File: src/rtl/seq_control_unit_if.sv
// Handshake/strobe bundle between the instruction register, the sequencer and the datapath.
// With SEQ_STEP_EN defined the bundle also carries the single-step strobe.
interface seq_control_unit_if #(
    parameter int unsigned NT  = 6,
    parameter int unsigned OPW = 4
);
    logic           run_en;
    logic           resume;
    logic [OPW-1:0] opcode;
    logic           gt_flag;
    logic           zero_flag;
`ifdef SEQ_STEP_EN
    logic           step;
`endif
    logic [13:0]    ctrl;
    logic [NT-1:0]  tstate;
    logic           halted;
    logic           instr_done;

    // master: the sequencer itself; slave: the IR/datapath side
    modport master (
`ifdef SEQ_STEP_EN
        input  step,
`endif
        input  run_en, resume, opcode, gt_flag, zero_flag,
        output ctrl, tstate, halted, instr_done
    );

    modport slave (
`ifdef SEQ_STEP_EN
        output step,
`endif
        output run_en, resume, opcode, gt_flag, zero_flag,
        input  ctrl, tstate, halted, instr_done
    );
endinterface

File: src/rtl/seq_control_unit.sv
// SAP-style control sequencer: internal one-hot T-state ring, microcode decode, HALT/resume.
// Optional single-step gating is enabled by defining SEQ_STEP_EN.
module seq_control_unit #(
    parameter int unsigned NT  = 6,
    parameter int unsigned OPW = 4
) (
    input  logic                clk,
    input  logic                reset,
    seq_control_unit_if.master  bus
);
    if (NT < 6) begin : g_nt_check
        $error("seq_control_unit: NT must be >= 6");
    end

    localparam logic [13:0] LP  = 14'h2000;
    localparam logic [13:0] EP  = 14'h1000;
    localparam logic [13:0] LM  = 14'h0800;
    localparam logic [13:0] EPR = 14'h0400;
    localparam logic [13:0] LI  = 14'h0200;
    localparam logic [13:0] EI  = 14'h0100;
    localparam logic [13:0] LA  = 14'h0080;
    localparam logic [13:0] EA  = 14'h0040;
    localparam logic [13:0] NEG = 14'h0020;
    localparam logic [13:0] EV  = 14'h0010;
    localparam logic [13:0] LB  = 14'h0008;
    localparam logic [13:0] LO  = 14'h0004;
    localparam logic [13:0] CO  = 14'h0002;
    localparam logic [13:0] PO  = 14'h0001;
    localparam logic [NT-1:0] T0 = NT'(1);

    typedef enum logic [0:0] {RUN, HALT} state_e;
    typedef enum logic [3:0] {
        OP_MOV, OP_ADD, OP_SUB, OP_JZ, OP_JGT, OP_JMP, OP_OUT, OP_HLT, OP_NOP
    } op_e;

    state_e        state_q, state_d;
    logic [NT-1:0] tstate_q, tstate_d;
    logic [13:0]   ctrl_w;
    logic          done_w;
    logic          legal;
    logic          step_ok;
    logic [31:0]   op_ext;
    op_e           op;

`ifdef SEQ_STEP_EN
    // load strobes only; enable strobes stay visible between steps
    localparam logic [13:0] LOAD_MASK = LP | LM | LI | LA | LB | LO | PO;
    assign step_ok = bus.step;
`else
    assign step_ok = 1'b1;
`endif

    always_ff @(posedge clk) begin
        if (reset) begin
            state_q  <= RUN;
            tstate_q <= T0;
        end else begin
            state_q  <= state_d;
            tstate_q <= tstate_d;
        end
    end

    always_comb begin
        op_ext = 32'(bus.opcode);
        case (op_ext)
            32'h0:   op = OP_MOV;
            32'h3:   op = OP_ADD;
            32'h4:   op = OP_SUB;
            32'h5:   op = OP_JZ;
            32'h6:   op = OP_JGT;
            32'h7:   op = OP_JMP;
            32'hE:   op = OP_OUT;
            32'hF:   op = OP_HLT;
            default: op = OP_NOP;
        endcase
    end

    always_comb begin
        state_d  = state_q;
        tstate_d = tstate_q;
        ctrl_w   = '0;
        done_w   = 1'b0;
        legal    = (tstate_q != '0) && ((tstate_q & (tstate_q - NT'(1))) == '0);

        if (!legal) begin
            state_d  = RUN;
            tstate_d = T0;
        end else if (state_q == HALT) begin
            if (bus.resume && step_ok) begin
                state_d  = RUN;
                tstate_d = T0;
            end
        end else if (bus.run_en) begin
            if (tstate_q[0]) begin
                ctrl_w = EP | LM;
            end else if (tstate_q[1]) begin
                ctrl_w = EPR | LI;
            end else if (tstate_q[2]) begin
                ctrl_w = LP;
                done_w = (op == OP_NOP);
            end else if (tstate_q[3]) begin
                done_w = 1'b1;
                case (op)
                    OP_MOV, OP_ADD, OP_SUB: begin
                        ctrl_w = EI | LM;
                        done_w = 1'b0;
                    end
                    OP_JZ:   ctrl_w = EI | (bus.zero_flag ? PO : 14'h0);
                    OP_JGT:  ctrl_w = EI | CO | (bus.gt_flag ? PO : 14'h0);
                    OP_JMP:  ctrl_w = EI | PO;
                    OP_OUT:  ctrl_w = EA | LO;
                    default: ctrl_w = '0;
                endcase
            end else if (tstate_q[4]) begin
                done_w = 1'b1;
                case (op)
                    OP_MOV:         ctrl_w = EPR | LA;
                    OP_ADD, OP_SUB: begin
                        ctrl_w = EPR | LB;
                        done_w = 1'b0;
                    end
                    default:        ctrl_w = '0;
                endcase
            end else if (tstate_q[5]) begin
                done_w = 1'b1;
                case (op)
                    OP_ADD:  ctrl_w = EV | LA;
                    OP_SUB:  ctrl_w = EV | NEG | LA;
                    default: ctrl_w = '0;
                endcase
            end else begin
                done_w = 1'b1;
            end

            // HLT parks on T3 rather than wrapping to T0
            if (step_ok) begin
                if (done_w && op == OP_HLT && tstate_q[3]) begin
                    state_d = HALT;
                end else if (done_w) begin
                    tstate_d = T0;
                end else begin
                    tstate_d = {tstate_q[NT-2:0], 1'b0};
                end
            end
        end
    end

`ifdef SEQ_STEP_EN
    assign bus.ctrl = step_ok ? ctrl_w : (ctrl_w & ~LOAD_MASK);
`else
    assign bus.ctrl = ctrl_w;
`endif
    assign bus.tstate     = tstate_q;
    assign bus.halted     = (state_q == HALT);
    assign bus.instr_done = done_w;
endmodule

File: src/flat_wrapper.sv
// flat-port wrapper written by rule: the top's interface ports become plain ports
module seq_control_unit_flat 
#(
    parameter int unsigned NT  = 6,
    parameter int unsigned OPW = 4
)
  (clk, reset, bus_run_en, bus_resume, bus_opcode, bus_gt_flag, bus_zero_flag, bus_ctrl, bus_tstate, bus_halted, bus_instr_done);
  seq_control_unit_if #(.NT(NT), .OPW(OPW)) bus_i ();
  input  logic clk;
  input  logic reset;
  input wire logic [$bits(bus_i.run_en)-1:0] bus_run_en;
  input wire logic [$bits(bus_i.resume)-1:0] bus_resume;
  input wire logic [$bits(bus_i.opcode)-1:0] bus_opcode;
  input wire logic [$bits(bus_i.gt_flag)-1:0] bus_gt_flag;
  input wire logic [$bits(bus_i.zero_flag)-1:0] bus_zero_flag;
  output wire logic [$bits(bus_i.ctrl)-1:0] bus_ctrl;
  output wire logic [$bits(bus_i.tstate)-1:0] bus_tstate;
  output wire logic [$bits(bus_i.halted)-1:0] bus_halted;
  output wire logic [$bits(bus_i.instr_done)-1:0] bus_instr_done;
  assign bus_i.run_en = bus_run_en;
  assign bus_i.resume = bus_resume;
  assign bus_i.opcode = bus_opcode;
  assign bus_i.gt_flag = bus_gt_flag;
  assign bus_i.zero_flag = bus_zero_flag;
  assign bus_ctrl = bus_i.ctrl;
  assign bus_tstate = bus_i.tstate;
  assign bus_halted = bus_i.halted;
  assign bus_instr_done = bus_i.instr_done;
  seq_control_unit #(.NT(NT), .OPW(OPW)) u_core (.clk(clk), .reset(reset), .bus(bus_i));
endmodule
File: config.mk
export PLATFORM = asap7
export DESIGN_NAME = seq_control_unit_flat
export DESIGN_NICKNAME = d
export VERILOG_FILES = /design/src/rtl/seq_control_unit_if.sv /design/src/rtl/seq_control_unit.sv /design/src/flat_wrapper.sv
export SDC_FILE = /design/constraint.sdc
export NUM_CORES = 1
export LEC_CHECK = 0
export BUFFER_PORTS_ARGS = -buffer_cell BUFx2_ASAP7_75t_R
export CAP_MARGIN = 20
export CORE_ASPECT_RATIO = 1.75
export CORE_MARGIN = 1
export CORE_UTILIZATION = 35
export CORNER = BC
export CTS_CLUSTER_DIAMETER = 50
export DETAILED_ROUTE_END_ITERATION = 10
export SYNTH_ARGS = -nofsm -noshare
export SYNTH_HDL_FRONTEND = slang
export SYNTH_SLANG_ARGS = --single-unit
File: constraint.sdc
# times in ps, capacitances in fF
create_clock -name clk -period 300 [get_ports clk]
set_clock_uncertainty 15 [all_clocks]
set_input_delay 90 -clock clk [delete_from_list [all_inputs] [get_ports clk]]
set_output_delay 90 -clock clk [all_outputs]
set_load 5 [all_outputs]
### Word-level counts from Yosys, hierarchy flattened

Memories as Yosys holds them, arrays and structs flattened.
Index checks and enable logic that the tools add are counted.
Widths: inputs -> output; s select.

| word-level totals | value |
|---|---|
| output and inout bits | 22 |
| ROM bits | 64 |
| flip-flop bits (word level) | 7 |
| word-level logic and storage cells | 63 |
| memories | 1 |
| bits of input ports | 10 |

Memories:

| name | depth | bits a word | read ports | clocked after Yosys merged registers in | write ports | line | RTL |
|---|---|---|---|---|---|---|---|
| (no name shown) | 16 | 4 | 1 | 0 | 0 | seq_control_unit.sv:65 | `case (op_ext)` |

| operators by class | value |
|---|---|
| multiplexer cells | 36 |
| bitwise gates (word level) | 2 |
| add/sub/neg operators | 1 |
| reductions and logical operators | 11 |
| eq/ne operators | 10 |

Operator list:

| kind | count |
|---|---|
| $mux 14 | 9 |
| $pmux 14 s5 | 1 |
| $mux 6 | 5 |
| $pmux 11 s2 | 1 |
| $mux 1 | 19 |
| $eq 4x3->1 const B | 4 |
| $pmux 8 s2 | 1 |
| $eq 4x2->1 const B | 2 |
| $and 6x6->6 | 1 |
| $logic_not 6->1 | 1 |
| $reduce_bool 6->1 | 1 |
| $sub 6x1->6 const B | 1 |
| $eq 4x1->1 const B | 1 |
| $eq 4x4->1 const B | 1 |
| $logic_not 4->1 | 1 |
| $reduce_or 2->1 | 2 |
| $logic_and 1x1->1 | 3 |
| $reduce_and 3->1 | 1 |
| $reduce_or 3->1 | 1 |
| $ne 2x1->1 const B | 1 |
| $ne 2x2->1 const B | 1 |
| $reduce_bool 2->1 | 1 |
| $not 1->1 | 1 |

### Longest topological paths before layout

Gate-level depths: netlist of the first run.
An unclocked memory read counts as a cell.

| logic depth | value |
|---|---|
| word-level depth | 17 |
| depth in mapped cells | 8 |
| depth with buffers taken out | 6 |

### Worst setup path before layout of the first run

Ideal clock, no wire load.

| timing | value |
|---|---|
| path type | input-to-output |
| from | in bus_opcode[2] |
| to | out bus_instr_done |
| required time | 195.0 ps |
| stages | 7 |
| slack | -29.8 ps |
| arrival time | 224.8 ps |
| cells stage by stage | BUFx2 > AND2x2 > OA22x2 > OR4x1 > OA21x2 > INVx1 > AND3x1 |

| on the way | value |
|---|---|
| cells in the longest elaborated chain, start to end | 15 |

Ends and longest elaborated chain:

| what | line | RTL |
|---|---|---|
| start: declaration | flat_wrapper.sv:13 | `input wire logic [$bits(bus_i.opcode)-1:0] bus_opcode;` |
| $mem_v2 16x4 * | -- |  |
| $eq 4x1->1 / $eq 4x2->1 (equally long branches) | seq_control_unit.sv:103, seq_control_unit.sv:116 |  |
| $reduce_or 2->1 | seq_control_unit.sv:116 | `case (op)` |
| $mux 1 | seq_control_unit.sv:116 |  |
| $mux 1 | seq_control_unit.sv:114 | `end else if (tstate_q[4]) begin` |
| $mux 1 | seq_control_unit.sv:101 | `end else if (tstate_q[3]) begin` |
| $mux 1 * | seq_control_unit.sv:98 | `end else if (tstate_q[2]) begin` |
| $mux 1 * | seq_control_unit.sv:96 | `end else if (tstate_q[1]) begin` |
| $mux 1 * | seq_control_unit.sv:94 | `if (tstate_q[0]) begin` |
| $mux 1 * | seq_control_unit.sv:93 | `end else if (bus.run_en) begin` |
| $mux 1 * | seq_control_unit.sv:88 | `end else if (state_q == HALT) begin` |
| $mux 1 * | seq_control_unit.sv:85 | `if (!legal) begin` |
| $mux 1 * | seq_control_unit.sv:93 |  |
| $mux 1 * | seq_control_unit.sv:88 |  |
| $mux 1 * | seq_control_unit.sv:85 |  |
| end: declaration | flat_wrapper.sv:19 | `output wire logic [$bits(bus_i.instr_done)-1:0] bus_instr_done;` |

Mark *: on every way between the ends. The rest lies on a longest branch, timed or not. The select of a mux whose other input is x is not followed.

### Worst setup path after layout of the first run

| timing | value |
|---|---|
| from | reg u_core.tstate_q[2] (netlist: u_core.bus.tstate[2]) |
| to | out bus_ctrl[13] |

| on the way | value |
|---|---|
| cells in the longest elaborated chain, start to end | 6 |

Ends and longest elaborated chain:

| what | line | RTL |
|---|---|---|
| start: declaration | seq_control_unit.sv:37 | `logic [NT-1:0] tstate_q, tstate_d;` |
| start signal: assignment | seq_control_unit.sv:59 | `tstate_q <= tstate_d;` |
| parallel branches: the longest is 5 deep, another holds $sub 6x1->6 | -- |  |
| $mux 14 * | seq_control_unit.sv:85 |  |
| end: declaration | flat_wrapper.sv:16 | `output wire logic [$bits(bus_i.ctrl)-1:0] bus_ctrl;` |

Mark *: on every way between the ends.

==> impl_metrics.csv, run 1 <==
group,metric,value,unit
clock_network,insertion_delay,27,ps
floorplan,start_util,0.359,
synth,synth-main-ff-cell,"DFFHQNx1",
finish,nets,160,
timing,final_max_slew_viol_count,0,
worst_setup_path,criticalPathCategory,"reg2out",
route,dr.pass1.iters,2,
finish,drive_gt1_frac,0.658,
route,drt_iter0_drc,4,
clock_network,cts_hold_buf,0,
grt,grt_pass1_vias,1122,
worst_setup_path,endpoint_kind,"primary output",
grt,grt_max_degree,14,
finish,fillers,183,
timing,relSlewSlack,0.882,
timing,finalWorstSetupSlack,-22.2,ps
finish,layout_common_cells,"BUFx3 (22), BUFx2 (20), AND2x2 (15), INVx1 (12), BUFx6f (10)",
clock_network,clockBufferDepth,2,
worst_hold_path,hp-class,"reg2reg",
finish,area.growth.synth_to_final,62.4,%
synth,yosys_warnings,1,
timing,fmax,3100,MHz
synth,synth.distinct_cells,28,
clock_network,cts_tree,"done",
clock_network,cts_sinks,7,
grt,grt_pass1_wl,451,microns
synth,synth_nets,112,
clock_network,clk_pin_slew_worst_paths,11,ps
route,route.m3.wl,156,microns
synth,synth.cell_area,10.9,sq um
route,wl_per_cell,1.41,microns
synth,ys_seq_elements,7,
route,ant_nets,0,
status,outcome,"finished, violations left",
finish,mostFrequentLayoutCell,"BUFx3",
worst_setup_path,cp.required,195,ps
route,drt_wl_total,286,microns
finish,stdcell_area,17.7,sq um
clock_network,cts.htree.levels,1,
floorplan,ios,32,
route,viasPerCell,5.57,
route,via_count,1130,
synth,async_reset_ff_frac,0,
place,dp_hpwl,239,microns
synth,syn_inst,102,
clock_network,cts_root_buffer,"BUFx2",
job,drv_cap,0,
floorplan,die_height,9.38,microns
timing,setup_violations,12,
grt,overflow,0,
finish,diodes,0,
timing,worst_pin_slew,37.7,ps
place,dp_slack,-36.5,ps
finish,fin_util,0.583,
timing,min_period,322,ps
grt,grt_usage,0.0597,
status,failed_checks,"negative setup slack",
worst_setup_path,crit_fanout,4,
timing,final.period_utilization,1.07,
place,dpl_cell_area,15.6,sq um
floorplan,fp.coreArea,30.3,sq um
worst_setup_path,start_kind,"flip-flop",
route,wl_m2,91,microns
place,globalplace.congestion,0.519,
floorplan,die_w,6.22,microns
place,numPortBuffers,31,
timing,tns,-162,ps
route,route.detailed.drc,0,
floorplan,dieArea,58.3,sq um
synth,ys_seq_area_frac,0.187,
route,m4WireLength,18,microns
timing,rsz0062_at_grt,"yes",
clock_network,cts_buffers,3,
pwr,p_per_area,8630,mW/mm^2
timing,holdWs,45.9,ps
pwr,cellLeakagePower,13.4,nW
floorplan,num_rows,27,
pwr,ir_drop,2090,uV
synth,avgSynthCellArea,0.107,sq um
worst_setup_path,crit_arrival,217,ps
timing,hold_viol_final,0,
metal layers:
metal / global-route usage / share of wire / up-vias
M7: 0 / 0 / -
M6: 0 / 0 / 0
M5: 0.0264 / 0.066 / 0
M4: 0.0124 / 0.063 / 20
M3: 0.143 / 0.55 / 50
M2: 0.100 / 0.32 / 605
M1: - / - / 455
path summary, 6_finish.rpt:
| path | from | to | slack, ps | cells after the start |
|---|---|---|---|---|
| worst max-delay path | u_core.bus.tstate[2] | bus_ctrl[13] | -22 | 7 |
| worst min-delay path | u_core.bus.halted | u_core.bus.tstate[2] | 46 | 2 |
| worst max register to register | u_core.bus.tstate[0] | u_core.bus.tstate[5] | 89 | 8 |
| worst min register to register | u_core.bus.halted | u_core.bus.tstate[2] | 46 | 2 |
area by class of cell:
| type | count | area [sq um] | area share |
|---|---|---|---|
| clock buffer | 4 | 0.292 | 0.0165 |
| timing repair buffer | 50 | 5.07 | 0.287 |
| inverter | 16 | 0.758 | 0.0429 |
| multi-input combinational | 72 | 7.95 | 0.449 |
| sequential | 7 | 2.04 | 0.115 |
| tap | 54 | 1.57 | 0.0890 |
where the power goes:
group	internal [mW]	switching, mW	total [mW]
registers	0.0383	0.00240	0.0407
logic	0.0439	0.0376	0.0816
clock network	0.0175	0.0127	0.0303
cells in the mapped netlist, types with 2 or more instances:
master | number | share of area
OA211x2 | 2 | 0.021
AND3x1 | 12 | 0.096
DFFHQNx1 | 7 | 0.19
AO21x1 | 5 | 0.040
AND2x2 | 16 | 0.13
BUFx3 | 2 | 0.016
AND4x1 | 5 | 0.047
OR5x1 | 2 | 0.021
BUFx6f | 3 | 0.040
AO32x1 | 5 | 0.054
OA21x2 | 9 | 0.084
INVx1 | 15 | 0.060
AND5x1 | 3 | 0.032
BUFx2 | 2 | 0.013
critical path: stages, from the launching register on:
cell and delay (ps):
DFFHQNx1 46, XOR2x2 28, OA21x2 15, AND4x2 25, OR2x6 19, AND3x4 20, AND3x1 19, BUFx3 17
through the flow:
| step | instances | power (mW) |
|---|---|---|
| finish | 203 | 0.153 |
| global route | 203 | 0.156 |
| CTS | 202 | 0.147 |
| detailed placement | 196 | 0.111 |
| global placement | 196 | 0.111 |
| floorplan | 102 | 0.0964 |
kinds of logic after synthesis:
family / share of synthesized area
DFF: 0.187
buffers and inverters: 0.135
AOI/OAI and AO/OA: 0.237
xor gates and xnor gates: 0.0469
and+or+nand+nor: 0.394
repair_timing:
item,4_1_cts,5_1_grt
setup buffers,2,1
pin swaps,13,2
setup endpoints to repair,13,13
gates resized for setup,38,7
flip-flops by register name (all words and copies together) (netlist names):
name and cells:
u_core.bus.halted 1, u_core.bus.tstate 6
Power figures use the tool's default switching activity.
==> inputs of run 2 (changes only) <==
Clock period 300 ps to 334 ps, I/O delays scaled along.
==> impl_metrics.csv, run 2 (synthesis gave the netlist of run 1 again) <==
group,metric,value,unit
clock_network,cts_buffers,3,
place,numPortBuffers,31,
timing,min_period,341,ps
clock_network,insertion_delay,27,ps
floorplan,ios,32,
finish,stdcell_area,17.0,sq um
finish,nets,157,
clock_network,cts_tree,"done",
route,wl_per_cell,1.41,microns
timing,final.period_utilization,1.02,
timing,rsz0062_at_grt,"yes",
place,dpl_cell_area,15.3,sq um
clock_network,cts_sinks,7,
grt,grt_pass1_wl,465,microns
timing,final_max_slew_viol_count,0,
worst_setup_path,cp_num_buf_inv,4,
timing,finalWorstSetupSlack,-6.73,ps
worst_setup_path,criticalPathCategory,"in2out",
clock_network,clockBufferDepth,2,
worst_setup_path,start_kind,"input pin",
status,failed_checks,"negative setup slack",
timing,relSlewSlack,0.904,
worst_hold_path,hp-class,"reg2reg",
pwr,p_int,86.6,uW
grt,grt_pass1_vias,1084,
floorplan,die_w,6.22,microns
pwr,switching_share,0.348,
grt,grt_max_degree,14,
route,drt_wl_total,282,microns
clock_network,cts.htree.levels,1,
timing,hold_viol_final,0,
timing,tns,-6.73,ps
pwr,pwr-share-comb,0.516,
timing,fmax,2930,MHz
route,viasPerCell,5.47,
floorplan,num_rows,27,
worst_setup_path,crit_arrival,226,ps
floorplan,start_util,0.359,
route,route.detailed.drc,0,
finish,diodes,0,
finish,fin_util,0.559,
job,drv_cap,0,
pwr,p_sw,46.2,uW
route,dr.pass1.iters,2,
worst_setup_path,slowest_delay,23,ps
floorplan,die_height,9.38,microns
worst_setup_path,crit_path_top_delay_cell,"OA211x2",
timing,worst_pin_slew,30.8,ps
floorplan,fp.coreArea,30.3,sq um
worst_setup_path,crit_family,"buffers and inverters",
worst_setup_path,endpoint_kind,"primary output",
worst_setup_path,crit_chain,"BUFx12f -> BUFx6f -> AND3x4 -> OA211x2 -> OA21x2 -> INVx2 -> AND3x4 -> BUFx6f",
route,drt_iter0_drc,23,
pwr,p_seq_frac,0.279,
clock_network,cts_root_buffer,"BUFx2",
grt,overflow,0,
worst_setup_path,cp.required,219,ps
place,dp_hpwl,237,microns
place,globalplace.congestion,0.512,
status,outcome,"finished, violations left",
route,ant_nets,0,
timing,setup_violations,1,
pwr,ir_drop,1900,uV
worst_setup_path,crit_fanout,6,
route,via_count,1093,
floorplan,dieArea,58.3,sq um
pwr,cellLeakagePower,12.3,nW
finish,layout_common_cells,"BUFx2 (24), BUFx3 (20), AND2x2 (15), INVx1 (13)",
clock_network,cts_hold_buf,0,
clock_network,clk_pin_slew_worst_paths,11,ps
pwr,clkPwrFrac,0.204,
worst_setup_path,ff2ff_setup_slack,126,ps
finish,largest_reg_flops,6,
finish,drive_gt1_frac,0.637,
pwr,p_per_area,7830,mW/mm^2
finish,mostFrequentLayoutCell,"BUFx2",
grt,grt_usage,0.0631,
finish,area.growth.synth_to_final,55.7,%
run 2: cell types whose count changed in the layout (fill, tap and decap cells not counted), sizes merged:
cell / delta
BUF: -3
run 2: area by class of cell:
| type | instances | area (sq um) |
|---|---|---|
| clock buffers | 4 | 0.292 |
| fillers | 170 | 13.4 |
| inverters | 16 | 0.744 |
| multi-input cells | 72 | 7.84 |
| flip-flops and latches | 7 | 2.07 |
| well taps | 54 | 1.57 |
| repair buffers | 47 | 4.43 |
run 2: through the flow:
stage / instances / hold slack [ps] / total power [mW] / setup slack, ps
2_1_floorplan: 102 / 42.8 / 0.0859 / 0.0786
3_3_place_gp: 193 / 44.4 / 0.0970 / -22.8
3_5_place_dp: 193 / 44.5 / 0.0972 / -23.9
4_1_cts: 199 / 46.6 / 0.133 / -5.84
5_1_grt: 200 / 48.9 / 0.137 / -10.0
6_report: 200 / 46.8 / 0.133 / -6.73
run 2: path summary, 6_finish.rpt:
path                         from  cells past startpoint              endpoint
min reg2reg     u_core.bus.halted                      2  u_core.bus.tstate[2]
max reg2reg  u_core.bus.tstate[2]                      6     u_core.bus.halted
max                 bus_opcode[1]                      8        bus_instr_done
min             u_core.bus.halted                      2  u_core.bus.tstate[2]
run 2: routing by layer:
layer / wire (microns) / share of wire / vias up / global-route usage
M1: - / - / 448 / -
M4: 23 / 0.082 / 19 / 0.0155
M6: 0 / 0 / 0 / 0
M7: 0 / 0 / - / 0
M5: 17 / 0.060 / 0 / 0.0314
M2: 85 / 0.30 / 566 / 0.110
M3: 156 / 0.55 / 60 / 0.144
run 2: worst min-delay path, delay by kind of cell, from the launching register on:
| kind | cells | cell delay (ps) |
|---|---|---|
| and+or+nand+nor | 1 | 13 |
| AOI/OAI and AO/OA | 1 | 19 |
| DFF | 1 | 40 |
run 2: what timing repair did:
| item | 4_1_cts | 5_1_grt |
|---|---|---|
| pin swaps | 11 | 6 |
| setup buffers | 2 | 1 |
| resized for setup | 30 | 2 |
| setup endpoints to repair | 10 | 8 |
run 2: power groups by stage:
stage / logic [mW] / clock network, mW / registers, mW
final: 0.0686 / 0.0272 / 0.0371
after global placement: 0.0589 / 0 / 0.0381
after CTS: 0.0682 / 0.0275 / 0.0370
after detailed placement: 0.0590 / 0 / 0.0381
after floorplan: 0.0489 / 0 / 0.0370
after global routing: 0.0712 / 0.0284 / 0.0372
==> inputs of run 3 (changes only) <==
Settings changed: ABC_AREA set to 1.
==> impl_metrics.csv, run 3 <==
group,metric,value,unit
clock_network,insertion_delay,27,ps
pwr,p_per_area,7750,mW/mm^2
pwr,switching_share,0.403,
finish,fin_util,0.600,
clock_network,cts_root_buffer,"BUFx2",
floorplan,num_rows,28,
route,dr.pass1.iters,2,
worst_setup_path,crit_fanout,4,
floorplan,die_w,6.50,microns
finish,drive_gt1_frac,0.573,
pwr,p_int,92.9,uW
synth,avgSynthCellArea,0.104,sq um
timing,final.period_utilization,1.01,
timing,setup_violations,4,
worst_setup_path,endpoint_kind,"primary output",
finish,area.growth.synth_to_final,61.8,%
route,route.detailed.drc,0,
route,via_count,1142,
synth,syn_inst,119,
route,wl_per_cell,1.33,microns
worst_setup_path,crit_arrival,223,ps
pwr,p_sw,62.7,uW
worst_setup_path,r2r-start,"u_core.bus.tstate[1]",
timing,rsz0062_at_grt,"yes",
clock_network,cts_sinks,7,
synth,yosys_warnings,1,
clock_network,clockBufferDepth,2,
grt,grt_max_degree,7,
grt,grt_pass1_wl,511,microns
synth,synth_compound_area_frac,0.223,
status,outcome,"finished, violations left",
worst_hold_path,holdPathStages,3,
floorplan,ios,32,
place,dp_hpwl,263,microns
place,globalplace.congestion,0.537,
route,viasPerCell,4.88,
synth,synth.top_cell.area_share,0.165,
clock_network,clk_pin_slew_worst_paths,11,ps
timing,hold_viol_final,0,
synth,async_reset_ff_frac,0,
timing,finalWorstSetupSlack,-4.14,ps
job,drv_cap,0,
synth,synth_nets,129,
finish,diodes,0,
worst_setup_path,crit_family,"simple AND/OR/NAND/NOR gates",
worst_setup_path,cp_num_buf_inv,2,
synth,synth_area_leaders,"DFFHQNx1 (16%), NAND2x1 (11%), NOR2x1 (11%)",
timing,min_period,338,ps
timing,worst_pin_slew,44.4,ps
worst_setup_path,crit_chain,"AND2x4 -> AND3x4 -> AND2x4 -> OAI21x1 -> NOR2x2 -> BUFx6f -> AND3x2 -> AO21x2 -> BUFx6f",
route,drt_wl_total,311,microns
worst_hold_path,min_from,"u_core.bus.tstate[5]",
synth,synth.cell_area,12.4,sq um
clock_network,cts_tree,"done",
timing,fmax,2960,MHz
synth,post_synth_fa_ha_maj_area_fraction,0,
worst_setup_path,rr_worst_depth,11,
synth,synth_comb_area_leader,"simple AND/OR/NAND/NOR gates",
grt,grt_usage,0.0613,
pwr,pwr-share-comb,0.587,
floorplan,die_height,9.88,microns
pwr,ir_drop,1950,uV
synth,synth.distinct_cells,27,
timing,final_max_slew_viol_count,0,
worst_setup_path,start_kind,"flip-flop",
synth,yosys-top-cells-count,"INVx1 (15), NAND2x1 (15), NOR2x1 (15), AOI21x1 (9), AND2x2 (8)",
synth,synth-main-ff-cell,"DFFHQNx1",
floorplan,start_util,0.371,
finish,mostFrequentLayoutCell,"BUFx3",
route,drt_iter0_drc,4,
status,failed_checks,"negative setup slack",
worst_setup_path,cp.required,219,ps
synth,ys_seq_area_frac,0.165,
worst_hold_path,worstHoldEndpoint,"u_core.bus.tstate[5]",
worst_setup_path,crit_path_top_delay_cell,"DFFHQNx2",
pwr,p_seq_frac,0.236,
worst_setup_path,r2r_end,"u_core.bus.tstate[2]",
clock_network,cts_hold_buf,0,
synth,synth-simple-area-share,0.478,
worst_setup_path,criticalPathCategory,"reg2out",
timing,tns,-7.50,ps
worst_setup_path,cp-startpoint,"u_core.bus.tstate[3]",
worst_hold_path,hp-class,"reg2reg",
synth,yosysTopAreaCell,"DFFHQNx1",
grt,overflow,0,
floorplan,fp.coreArea,33.5,sq um
grt,grt_pass1_vias,1208,
pwr,cellLeakagePower,14.4,nW
finish,largest_reg_flops,6,
finish,layout_common_cells,"BUFx3 (31), BUFx2 (21), NOR2x1 (14), NAND2x1 (13), INVx1 (11)",
worst_setup_path,ff2ff_setup_slack,111,ps
finish,nets,189,
worst_setup_path,cp.depth,9,
place,dp_slack,-12.0,ps
clock_network,cts.htree.levels,1,
synth,ys_seq_elements,7,
synth,synth_xor_area_frac,0,
place,numPortBuffers,31,
worst_setup_path,slowest_delay,49,ps
pwr,clkPwrFrac,0.176,
floorplan,dieArea,64.2,sq um
timing,relSlewSlack,0.861,
route,ant_nets,0,
clock_network,cts_buffers,3,
run 3: cells by family after synthesis:
group,count (synthesis)
DFF,7
buffers and inverters,27
and+or+nand+nor,60
AOI/OAI and AO/OA,25
run 3: per-stage QoR:
stage	hold WS, ps	power (mW)	instance area, sq um	std cells
floorplan	31.2	0.0942	12.4	119
global placement	35.2	0.115	17.5	221
detailed placement	36.1	0.115	17.5	221
CTS	37.2	0.150	19.3	230
global route	39.2	0.162	20.1	234
finish	37.5	0.156	20.1	234
run 3: power by group through the flow:
stage / clock, mW / sequential [mW] / combinational (mW)
finish: 0.0274 / 0.0368 / 0.0914
global route: 0.0297 / 0.0369 / 0.0950
CTS: 0.0279 / 0.0369 / 0.0857
detailed placement: 0 / 0.0378 / 0.0769
global placement: 0 / 0.0378 / 0.0767
floorplan: 0 / 0.0369 / 0.0573
run 3: how the worst max path moves through the flow:
stage                     slack (ps)              to
after detailed placement         -12     bus_ctrl[7]
final                             -4     bus_ctrl[7]
after global routing              -9     bus_ctrl[0]
after global placement           -11     bus_ctrl[7]
after floorplan                    6  bus_instr_done
after CTS                         -4     bus_ctrl[0]
run 3: cell type report:
class / count / area [sq um]
Clock buffer: 4 / 0.292
Fill cell: 211 / 13.4
Multi-Input combinational cell: 85 / 9.10
Sequential cell: 7 / 2.06
Timing Repair Buffer: 60 / 5.85
Inverter: 22 / 1.15
Tap cell: 56 / 1.63
run 3: timing repair:
item	CTS	global route
setup endpoints to repair	10	11
setup buffers	5	4
pin swaps	15	12
gates resized for setup	37	8
run 3: metal layers:
| layer | up-vias | wire [microns] | GRT usage |
|---|---|---|---|
| M1 | 493 | - | - |
| M3 | 56 | 181 | 0.149 |
| M7 | - | 0 | 0 |
| M5 | 0 | 13 | 0.0257 |
| M4 | 17 | 22 | 0.0164 |
| M6 | 0 | 0 | 0 |
| M2 | 576 | 93 | 0.0998 |
run 3: worst register-to-register path: stages, from the launching register on:
cell and delay, ps:
DFFHQNx1 45, BUFx3 21, AND2x2 17, OAI21x1 9
AOI21x1 11, OAI21x1 10, BUFx3 16, OAI21x1 17
NAND2x2 18, INVx2 16, NAND2x1 9, AOI21x1 10
